### src/rtl/cim_mac_sequencer.sv
// Column-by-column sequencer for the compute-in-memory MAC macro.
// Each column runs SETUP -> COMPUTE -> REPORT; all outputs are registered from the next state.
module cim_mac_sequencer #(
  parameter int unsigned SETUP_CYC = 1,
  parameter int unsigned MAC_CYC   = 2
) (
  input  logic        clk_inv,
  input  logic        rst_n,
  input  logic        cmd_valid,
  output logic        cmd_ready,
  input  logic [2:0]  cmd_col_start,
  input  logic [3:0]  cmd_col_count,
  input  logic [15:0] cmd_data,
  input  logic        abort,
  output logic        mac_en,
  output logic [7:0]  col_mux,
  output logic [15:0] data_in,
  output logic        res_valid,
  output logic [2:0]  res_col,
  output logic        done,
  output logic        cmd_err,
  output logic        busy
);

  typedef enum logic [1:0] {IDLE, SETUP, COMPUTE, REPORT} state_e;

  localparam logic [3:0] SETUP_LD = 4'(SETUP_CYC - 1);
  localparam logic [3:0] MAC_LD   = 4'(MAC_CYC - 1);

  state_e      state_q, state_d;
  logic [2:0]  ptr_q, ptr_d;
  logic [3:0]  remain_q, remain_d;
  logic [3:0]  cnt_q, cnt_d;
  logic [15:0] data_q, data_d;
  logic        err_d;
  logic        cmd_legal;

  logic        mac_en_q, res_valid_q, done_q, cmd_err_q, busy_q;
  logic [7:0]  col_mux_q;
  logic [2:0]  res_col_q;
  logic [7:0]  col_sel;

  assign cmd_legal = (cmd_col_count != 4'd0) && (cmd_col_count <= 4'd8);

  // One-hot decode of the column the next cycle will drive.
  for (genvar gi = 0; gi < 8; gi++) begin : g_col
    assign col_sel[gi] = (ptr_d == 3'(gi));
  end

  always_comb begin
    state_d  = state_q;
    ptr_d    = ptr_q;
    remain_d = remain_q;
    cnt_d    = cnt_q;
    data_d   = data_q;
    err_d    = 1'b0;
    case (state_q)
      IDLE: begin
        if (cmd_valid) begin
          if (cmd_legal) begin
            data_d   = cmd_data;
            ptr_d    = cmd_col_start;
            remain_d = cmd_col_count;
            cnt_d    = SETUP_LD;
            state_d  = SETUP;
          end else begin
            err_d = 1'b1;
          end
        end
      end
      SETUP: begin
        if (cnt_q == 4'd0) begin
          cnt_d   = MAC_LD;
          state_d = COMPUTE;
        end else begin
          cnt_d = cnt_q - 4'd1;
        end
      end
      COMPUTE: begin
        if (cnt_q == 4'd0) begin
          state_d = REPORT;
        end else begin
          cnt_d = cnt_q - 4'd1;
        end
      end
      REPORT: begin
        remain_d = remain_q - 4'd1;
        ptr_d    = ptr_q + 3'd1;
        cnt_d    = SETUP_LD;
        state_d  = (remain_q == 4'd1) ? IDLE : SETUP;
      end
      default: state_d = IDLE;
    endcase
    // Abort wins over every other transition of a running command.
    if (abort && (state_q != IDLE)) begin
      state_d = IDLE;
    end
  end

  always_ff @(posedge clk_inv or negedge rst_n) begin
    if (!rst_n) begin
      state_q     <= IDLE;
      ptr_q       <= 3'd0;
      remain_q    <= 4'd0;
      cnt_q       <= 4'd0;
      data_q      <= 16'd0;
      mac_en_q    <= 1'b1;
      col_mux_q   <= 8'd0;
      res_valid_q <= 1'b0;
      res_col_q   <= 3'd0;
      done_q      <= 1'b0;
      cmd_err_q   <= 1'b0;
      busy_q      <= 1'b0;
    end else begin
      state_q     <= state_d;
      ptr_q       <= ptr_d;
      remain_q    <= remain_d;
      cnt_q       <= cnt_d;
      data_q      <= data_d;
      mac_en_q    <= (state_d != COMPUTE);
      col_mux_q   <= (state_d == IDLE) ? 8'd0 : col_sel;
      res_valid_q <= (state_d == REPORT);
      res_col_q   <= (state_d == REPORT) ? ptr_d : res_col_q;
      done_q      <= (state_d == REPORT) && (remain_q == 4'd1);
      cmd_err_q   <= err_d;
      busy_q      <= (state_d != IDLE);
    end
  end

  assign cmd_ready = (state_q == IDLE);
  assign mac_en    = mac_en_q;
  assign col_mux   = col_mux_q;
  assign data_in   = data_q;
  assign res_valid = res_valid_q;
  assign res_col   = res_col_q;
  assign done      = done_q;
  assign cmd_err   = cmd_err_q;
  assign busy      = busy_q;

endmodule

### config.mk
export PLATFORM = asap7
export DESIGN_NAME = cim_mac_sequencer
export DESIGN_NICKNAME = d
export VERILOG_FILES = /design/src/rtl/cim_mac_sequencer.sv
export SDC_FILE = /design/constraint.sdc
export NUM_CORES = 1
export LEC_CHECK = 0
export BUFFER_PORTS_ARGS = -buffer_cell BUFx2_ASAP7_75t_R
export CAP_MARGIN = 10
export CELL_PAD_IN_SITES_DETAIL_PLACEMENT = 1
export CELL_PAD_IN_SITES_GLOBAL_PLACEMENT = 2
export CORE_ASPECT_RATIO = 0.7
export CORE_UTILIZATION = 38
export CORNER = TC
export CTS_BUF_LIST = BUFx8_ASAP7_75t_R BUFx16f_ASAP7_75t_R
export DETAILED_ROUTE_END_ITERATION = 8
export PLACE_DENSITY = 0.95
export RECOVER_POWER = 100
export SKIP_LAST_GASP = 1
export SLEW_MARGIN = 20
export SYNTH_ARGS = -nofsm -noshare
export SYNTH_HDL_FRONTEND = slang
export SYNTH_SLANG_ARGS = --single-unit
### constraint.sdc
# times in ps, capacitances in fF
create_clock -name clk_inv -period 620 [get_ports clk_inv]
set_clock_uncertainty 5 [all_clocks]
set_input_delay 186 -clock clk_inv [delete_from_list [all_inputs] [get_ports clk_inv]]
set_output_delay 186 -clock clk_inv [all_outputs]
set_load 1 [all_outputs]
==> results.yml, run 1 <==
run_status:
  status: "finished, final reports clean"
synthesis:
  synth_area_um2: 31.2
  async_reset_ff_share_pct: 100
  yosysTopAreaCell: "DFFASRHQNx1"
  synth_top_area_share_pct: 54.6
  yosysWarnings: 1
  ys_seq_area_share_pct: 54.6
  synthTopCellsByArea: "DFFASRHQNx1 (55%), INVx1 (5.9%), AO21x1 (5.6%)"
  synth_cells: 209
  synth_flop_cell: "DFFASRHQNx1"
  ys_ff_latch: 45
  synth.avg_cell_area_um2: 0.149
  synthDistinctLibCells: 34
clock_network:
  clkSlewWorstSetupHoldPaths_ps: 16
  cts-root-buf: "BUFx8"
  cts_tree: "built"
  ctsHoldBuffers: 0
  cts_sinks: 45
  cts-resized-gates: 0
  clock_path_buffers: 2
  cts_buffers: 5
  clk_latency_ps: 48
  post-cts-setup-buffers: 0
  htreeDepth: 2
setup_path:
  cp.arrival_ps: 534
  crit_chain: "BUFx2 > OR3x1 > XOR2x2 > NAND2x1 > AOI21x1 > INVx1 > AND4x2"
  worstSetupEndpointType: "flip-flop"
  slowest_stage: "NAND2x1"
  critPathLaunchType: "input port"
  crit_type: "in -> reg"
  cpPeakStageDelay_ps: 105
  crit_fanout: 23
  required_ps: 645
route:
  vias: 2258
  drt_iter0_markers: 60
  vias_per_cell: 6.19
  wire_per_inst_um: 1.70
  antenna_left: 0
  wl_m4_um: 67
  wl_m2_um: 259
  drtPass1Iterations: 4
  routed_wl_um: 621
  dr_wl_m3_um: 267
  drc: 0
sta:
  finalCritPeriodShare_pct: 82.0
  tns_ps: 0
  tightest_slew_ps: 203
  drv_slew: 0
  hold_slack_ps: 54.7
  timing.fmax_mhz: 1970
  period_needed_ps: 509
  rsz0062_at_grt: "no"
  setup_viol: 0
  hold_violations: 0
  maxSlewHeadroom_pct: 36.4
floorplanning:
  rows: 27
  chipWidth_um: 12.8
  die-area_um2: 123
  coreArea_um2: 78.7
  start_util_pct: 39.7
  die_h_um: 9.58
  io_pins: 60
grt:
  grt_max_degree: 46
  grt_pass1_vias: 2194
  grt_pass1_wl_um: 1020
  gr-usage-all-layers_pct: 6.45
  gr-total-overflow: 0
hold_path:
  hp-class: "reg -> reg"
power:
  power_density_nw_per_um2: 9210
  p_leak_nw: 25.2
  vdd_drop_max_uv: 3260
  power_mw: 0.359
cells_and_area:
  mostFrequentLayoutCell: "BUFx2"
  area_growth_pct: 24.8
  layout.nets: 337
  final_cell_mix: "BUFx2 (59), INVx1 (45), DFFASRHQNx1 (45), TIEHIx1 (45), AO21x1 (20)"
  num-fill-cells: 566
  insertedDiodeCount: 0
  drive_gt1_share_pct: 33.8
place:
  place_congestion: 0.539
  io_buffers: 59
  dp_hpwl_um: 471
run:
  drv_cap: 0
-- cell families after synthesis --
group / after synthesis / share of synthesized area [%]
buffers and inverters: 56 / 9.80
other: 1 / 0.140
XOR/XNOR: 2 / 1.03
AND/OR/NAND/NOR: 61 / 19.3
flip-flops: 45 / 54.6
AO/OA/AOI/OAI: 44 / 15.1
-- where the power goes --
part           switching [mW]  internal (mW)  leakage [nW]  total, mW
clock network          0.0290         0.0292          1.40     0.0582
registers              0.0191          0.122          7.35      0.141
logic                  0.0835         0.0765          16.5      0.160
-- final timing paths --
check / from / to / slack, ps / cells after the start
hold / removal: cnt_q[3] / cnt_q[3] / 55 / 1
min in group asynchronous: rst_n / data_in[13] / 167 / 1
setup reg to reg: state_q[1] / col_mux[7] / 219 / 5
setup / recovery: cmd_col_count[1] / col_mux[7] / 111 / 7
hold reg to reg: cnt_q[3] / cnt_q[3] / 55 / 1
max in group asynchronous: rst_n / mac_en / 362 / 1
-- per-stage QoR --
step	instance area [um^2]	util (%)	std cells	worst slack [ps]
after floorplan	33.2	-	253	205
after global placement	38.1	48.4	357	128
after detailed placement	38.1	48.4	357	120
after CTS	39.2	49.8	365	175
after global routing	39.0	49.5	365	96.2
final	39.0	49.5	365	111
-- synth_stat cells, types with 2 or more instances --
library cell,n
BUFx2,5
AO33x2,2
AND4x2,11
INVx1,42
NOR2x1,4
AO21x1,20
AND3x1,16
OAI21x1,4
AOI21x1,7
AND2x2,6
OA21x2,6
OR2x2,3
NAND2x1,4
OR4x2,2
BUFx6f,3
DFFASRHQNx1,45
INVx2,4
OR4x1,2
OR3x1,8
-- metal layers --
layer	global-route usage (%)	share of wire (%)	vias to the layer above
M6	0	0	0
M1	-	-	838
M7	0	0	-
M2	14.9	42	1264
M4	3.24	11	32
M3	11.3	43	124
M5	2.39	4.3	0
-- sequential cells by signal, summed over array words and instances (netlist names) --
name and count:
busy 1, cmd_err 1, cnt_q 4, col_mux 8
data_in 16, done 1, mac_en 1, ptr_q 3
remain_q 4, res_col 3, res_valid 1, state_q 2
-- critical path: cells and delay by family --
kind	cells	cell delay (ps)
AOI/OAI and AO/OA	1	48
xor gates and xnor gates	1	58
buffers and inverters	2	56
and+or+nand+nor	3	181
-- cell type report --
cell class              instances  area (um^2)  share of cell area (%)
multi-input cells             107         10.9                    27.9
tie cells                      45         1.97                    5.05
flip-flops and latches         45         17.1                    43.8
clock buffers                   5        0.875                    2.24
repair buffers                 59         4.30                    11.0
inverters                      47         2.13                    5.46
clock inverters                 3        0.204                   0.524
well taps                      54         1.57                    4.04
(Power assumes the default switching activity.)
==> run 2: changes to the inputs <==
- ABC_AREA: default -> 1
- CORE_UTILIZATION: 38 -> 32
- PLACE_DENSITY: 0.95 -> 0.87
- clock period: 620 -> 420 ps (I/O delays scaled with it)
==> run 2 against run 1 <==
Clock power rose by 70%. Area after synthesis rose by 7.4%. Die area rose by 22%. Register-to-register slack got worse by 150 ps. Global-route usage fell by 0.85 points. Combinational power rose by 54%. Via count rose by 2.2%. Clock-buffer cell count rose by 2. Design area rose by 8.8%. Critical endpoint is now remain_q[2]. Largest power group unchanged.
==> results.yml, run 2 <==
run_status:
  status: "finished, final reports clean"
floorplanning:
  die_h_um: 10.6
  start_util_pct: 32.8
  io_pins: 60
  chipWidth_um: 14.2
  rows: 31
  die-area_um2: 150
  coreArea_um2: 102
clock_network:
  clkSlewWorstSetupHoldPaths_ps: 16
  clk_latency_ps: 49
  cts_tree: "built"
  cts-root-buf: "BUFx8"
  cts-resized-gates: 0
  ctsHoldBuffers: 0
  htreeDepth: 2
  clock_path_buffers: 2
  cts_sinks: 45
  cts_buffers: 5
  post-cts-setup-buffers: 0
power:
  p_leak_nw: 26.5
  power_density_nw_per_um2: 13200
  p_int_mw: 0.344
  switching_share_pct: 38.6
  power.share.sequential_pct: 38.4
  vdd_drop_max_uv: 2550
  pwr-share-clk_pct: 17.6
  switchingPower_mw: 0.216
  power_frac_comb_pct: 44.0
  power_mw: 0.560
setup_path:
  slowest_stage: "BUFx2"
  cp.arrival_ps: 386
  cpPeakStageDelay_ps: 89
  rrSetupSlack_ps: 65
  worstSetupEndpointType: "flip-flop"
  r2r_start: "state_q[1]"
  r2r-end: "remain_q[2]"
  critPathLaunchType: "input port"
  crit_type: "in -> reg"
  crit_chain: "BUFx2 > AND3x1 > INVx1 > AOI21x1 > BUFx2 > AO21x1 > AO21x1"
  rr_worst_depth: 6
  required_ps: 445
  crit_fanout: 35
synthesis:
  synthTopCellsByCount: "INVx1 (55), DFFASRHQNx1 (45), NOR2x1 (38), AO21x1 (22), NAND2x1 (21)"
  yosysWarnings: 1
  yosysMostFrequentCell: "INVx1"
  synth_flop_cell: "DFFASRHQNx1"
  ys_seq_area_share_pct: 50.8
  synth.avg_cell_area_um2: 0.137
  yosysTopAreaCell: "DFFASRHQNx1"
  synth_area_um2: 33.5
  ys_ff_latch: 45
  async_reset_ff_share_pct: 100
  synth_cells: 244
  synthDistinctLibCells: 24
  synthTopCellsByArea: "DFFASRHQNx1 (51%), NOR2x1 (9.9%), INVx1 (7.2%)"
  synth_top_area_share_pct: 50.8
grt:
  grt_pass1_vias: 2290
  gr-usage-all-layers_pct: 5.60
  grt_max_degree: 36
  grt_pass1_wl_um: 1070
  gr-total-overflow: 0
sta:
  timing.fmax_mhz: 2780
  fin_ws_ps: 59.6
  period_needed_ps: 360
  drv_slew: 0
  hold_violations: 0
  tns_ps: 0
  maxSlewHeadroom_pct: 49.6
  hold_slack_ps: 51.7
  rsz0062_at_grt: "no"
  tightest_slew_ps: 161
  finalCritPeriodShare_pct: 85.8
  setup_viol: 0
route:
  drt_iter0_markers: 56
  vias: 2307
  vias_per_cell: 5.57
  routed_wl_um: 656
  wire_per_inst_um: 1.58
  antenna_left: 0
  drc: 0
  drtPass1Iterations: 2
cells_and_area:
  final_cell_mix: "BUFx2 (62), INVx1 (55), DFFASRHQNx1 (45), TIEHIx1 (45), NOR2x1 (38)"
  insertedDiodeCount: 0
  drive_gt1_share_pct: 24.1
  layout.nets: 378
  mostFrequentLayoutCell: "BUFx2"
  area_growth_pct: 26.5
  largest_reg_flops: 16
  num-fill-cells: 673
run:
  drv_cap: 0
place:
  placement.setup.worst_slack_ps: 40.3
  io_buffers: 59
  place_congestion: 0.533
  dp_hpwl_um: 519
hold_path:
  hold_path_end: "cnt_q[3]"
  hp-start: "cnt_q[3]"
  min_path_cells: 1
  hp-class: "reg -> reg"
[run 2: critical path: cells and delay by family]
kind,cells,cell delay [ps]
buffers and inverters,3,120
AO/OA/AOI/OAI,3,90
AND/OR/NAND/NOR,1,36
[run 2: routing by layer]
| metal | global-route usage, % | share of wire, % | wire [um] | vias to the layer above |
|---|---|---|---|---|
| M1 | - | - | - | 903 |
| M2 | 14.0 | 43 | 285 | 1273 |
| M3 | 9.29 | 41 | 271 | 103 |
| M4 | 2.59 | 11 | 73 | 28 |
| M5 | 1.91 | 3.8 | 25 | 0 |
| M6 | 0 | 0 | 0 | 0 |
| M7 | 0 | 0 | 0 | - |
[run 2: kinds of logic (layout without fill, tap and decap cells)]
kind of cell	count (synthesis)	count (layout)	share of synthesized area (%)
AO/OA/AOI/OAI	51	51	15.9
XOR/XNOR	2	2	0.956
buffers and inverters	62	126	8.95
flip-flops	45	45	50.8
other	1	45	0.130
AND/OR/NAND/NOR	83	83	23.3
[run 2: power by group through the flow]
stage / logic, mW / clock network [mW] / registers, mW
6_report: 0.247 / 0.0987 / 0.215
4_1_cts: 0.254 / 0.100 / 0.216
2_1_floorplan: 0.192 / 0 / 0.213
3_5_place_dp: 0.253 / 0 / 0.218
5_1_grt: 0.263 / 0.104 / 0.218
3_3_place_gp: 0.250 / 0 / 0.217
[run 2: area by class of cell]
class / instances / area, um^2 / area share, %
Inverter: 56 / 2.46 / 5.81
Clock inverter: 1 / 0.0583 / 0.137
Tie cell: 45 / 1.97 / 4.64
Multi-Input combinational cell: 136 / 13.3 / 31.4
Clock buffer: 7 / 1.22 / 2.89
Tap cell: 62 / 1.81 / 4.26
Timing Repair Buffer: 62 / 4.52 / 10.7
Sequential cell: 45 / 17.1 / 40.2
[run 2: metrics by stage]
step / util [%] / area [um^2] / cells
after floorplan: - / 35.5 / 288
after global placement: 40.5 / 41.4 / 406
after detailed placement: 40.5 / 41.4 / 406
after CTS: 41.7 / 42.6 / 414
after global routing: 41.5 / 42.4 / 414
final: 41.5 / 42.4 / 414
[run 2: worst max path at each step]
stage	from	end	slack (ps)	cells after the start
final	cmd_valid	remain_q[2]	60	7
after global routing	cmd_valid	remain_q[2]	50	7
after CTS	state_q[1]	cmd_ready	93	2
after detailed placement	cmd_col_count[2]	col_mux[4]	40	9
after global placement	cmd_col_count[2]	col_mux[7]	46	9
after floorplan	cmd_col_count[2]	col_mux[1]	88	9
==> run 3: changes to the inputs <==
- ABC_AREA: 1 -> default
- PLACE_DENSITY: 0.87 -> 0.86
==> run 3 against run 2 <==
Combinational power fell by 4%. Sequential power fell by 4%. Total power fell by 5.6%. Largest cell class unchanged. Final cell count fell by 9.7%. Hold slack improved by 1.9 ps. Critical path depth did not move. Sequential cell count did not move. Critical endpoint is now col_mux[6]. Sequential share of layout area rose by 3.2 points. Design area fell by 7.3%. Die area fell by 5.8%.
==> results.yml, run 3 (synthesis gave the netlist of run 1 again) <==
place:
  dp_hpwl_um: 512
  place_congestion: 0.531
  io_buffers: 59
cells_and_area:
  largest_reg_flops: 16
  mostFrequentLayoutCell: "BUFx2"
  final_cell_mix: "BUFx2 (62), INVx1 (45), DFFASRHQNx1 (45), TIEHIx1 (45), AO21x1 (20)"
  insertedDiodeCount: 0
  drive_gt1_share_pct: 34.1
  layout.nets: 341
  num-fill-cells: 614
  area_growth_pct: 25.9
setup_path:
  crit_buf_inv: 2
  slowest_stage: "NAND2x1"
  r2r_start: "state_q[1]"
  worstSetupEndpointType: "flip-flop"
  cp_top_family: "simple AND/OR/NAND/NOR gates"
  startpoint: "cmd_col_count[2]"
  crit_chain: "BUFx2 > OR3x1 > XOR2x2 > NAND2x1 > AOI21x1 > INVx1 > AND4x2"
  cp.arrival_ps: 387
  required_ps: 445
  critPathLaunchType: "input port"
  rrSetupSlack_ps: 84
  cpPeakStageDelay_ps: 53
  crit_fanout: 12
  crit_type: "in -> reg"
sta:
  setup_viol: 0
  rsz0062_at_grt: "no"
  timing.fmax_mhz: 2760
  tightest_slew_ps: 165
  period_needed_ps: 362
  hold_violations: 0
  drv_slew: 0
  finalCritPeriodShare_pct: 86.3
  maxSlewHeadroom_pct: 48.6
  tns_ps: 0
clock_network:
  cts_sinks: 45
  cts_buffers: 5
  cts-root-buf: "BUFx8"
  clkSlewWorstSetupHoldPaths_ps: 16
  htreeDepth: 2
  ctsHoldBuffers: 0
  cts-resized-gates: 0
  post-cts-setup-buffers: 0
  clock_path_buffers: 2
  clk_latency_ps: 48
  cts_tree: "built"
route:
  vias: 2221
  vias_per_cell: 5.94
  wire_per_inst_um: 1.76
  drt_iter0_markers: 42
  dr_wl_m3_um: 283
  wl_m4_um: 50
  routed_wl_um: 660
  wl_m2_um: 303
  drtPass1Iterations: 2
  drc: 0
  antenna_left: 0
grt:
  grt_pass1_vias: 2187
  gr-total-overflow: 0
  gr-usage-all-layers_pct: 5.81
  grt_pass1_wl_um: 1050
  grt_max_degree: 36
power:
  pwr-share-clk_pct: 15.7
  power.share.sequential_pct: 39.2
  power_mw: 0.529
  switching_share_pct: 36.6
  power_frac_comb_pct: 45.1
  p_int_mw: 0.335
  switchingPower_mw: 0.194
  vdd_drop_max_uv: 2610
  p_leak_nw: 25.4
  power_density_nw_per_um2: 13400
floorplanning:
  start_util_pct: 32.8
  rows: 30
  chipWidth_um: 13.8
  coreArea_um2: 95.4
  die-area_um2: 142
  io_pins: 60
  die_h_um: 10.3
hold_path:
  hp-class: "reg -> reg"
  hp-start: "cnt_q[3]"
run:
  drv_cap: 0
run_status:
  status: "finished, final reports clean"
==> run 3: cell count changes in the layout (fill, tap and decap cells not counted), sizes merged, moves of 4 or more <==
| cell | before | now |
|---|---|---|
| NOR2 | 38 | 5 |
| OAI21 | 16 | 4 |
| NAND2 | 25 | 5 |
| OR3 | 2 | 8 |
| OR4 | 0 | 4 |
| OA21 | 2 | 6 |
| INV | 57 | 49 |
| AND3 | 5 | 17 |
| AND4 | 1 | 11 |
==> run 3: cell type report <==
| type | instances | area, um^2 | area share [%] |
|---|---|---|---|
| Tap cell | 60 | 1.75 | 4.45 |
| Clock inverter | 2 | 0.131 | 0.334 |
| Clock buffer | 5 | 0.875 | 2.22 |
| Inverter | 47 | 2.13 | 5.41 |
| Tie cell | 45 | 1.97 | 5.01 |
| Multi-Input combinational cell | 107 | 10.8 | 27.5 |
| Timing Repair Buffer | 63 | 4.61 | 11.7 |
| Sequential cell | 45 | 17.1 | 43.4 |
==> run 3: path summary, 6_finish.rpt <==
kind	cells past startpoint	end
worst min register to register	1	cnt_q[3]
worst max register to register	5	col_mux[0]
worst min-delay path	1	cnt_q[3]
worst max-delay path	7	col_mux[6]
max in group asynchronous	2	col_mux[3]
min in group asynchronous	1	data_in[11]
==> run 3: power by group through the flow <==
stage / clock network [mW] / logic (mW) / registers (mW)
2_1_floorplan: 0 / 0.197 / 0.203
6_report: 0.0829 / 0.238 / 0.207
3_3_place_gp: 0 / 0.244 / 0.211
5_1_grt: 0.0883 / 0.252 / 0.210
4_1_cts: 0.0854 / 0.248 / 0.209
3_5_place_dp: 0 / 0.247 / 0.212
==> run 3: per-layer routing <==
metal / vias up / part of all wire [%] / global-route usage [%]
M1: 845 / - / -
M3: 97 / 43 / 9.82
M6: 0 / 0 / 0
M5: 0 / 3.5 / 1.92
M4: 33 / 7.6 / 2.55
M7: - / 0 / 0
M2: 1246 / 46 / 14.5
==> run 3: metrics by stage <==
| step | util (%) | area, um^2 | cells | setup WS, ps | hold slack (ps) |
|---|---|---|---|---|---|
| final | 41.2 | 39.3 | 374 | 57.6 | 53.7 |
| after CTS | 41.6 | 39.7 | 374 | 87.1 | 54.2 |
| after floorplan | - | 33.2 | 253 | 65.5 | 51.3 |
| after global placement | 40.6 | 38.7 | 367 | 43.9 | 54.6 |
| after detailed placement | 40.6 | 38.7 | 367 | 41.1 | 54.6 |
| after global routing | 41.2 | 39.3 | 374 | 46.6 | 55.6 |
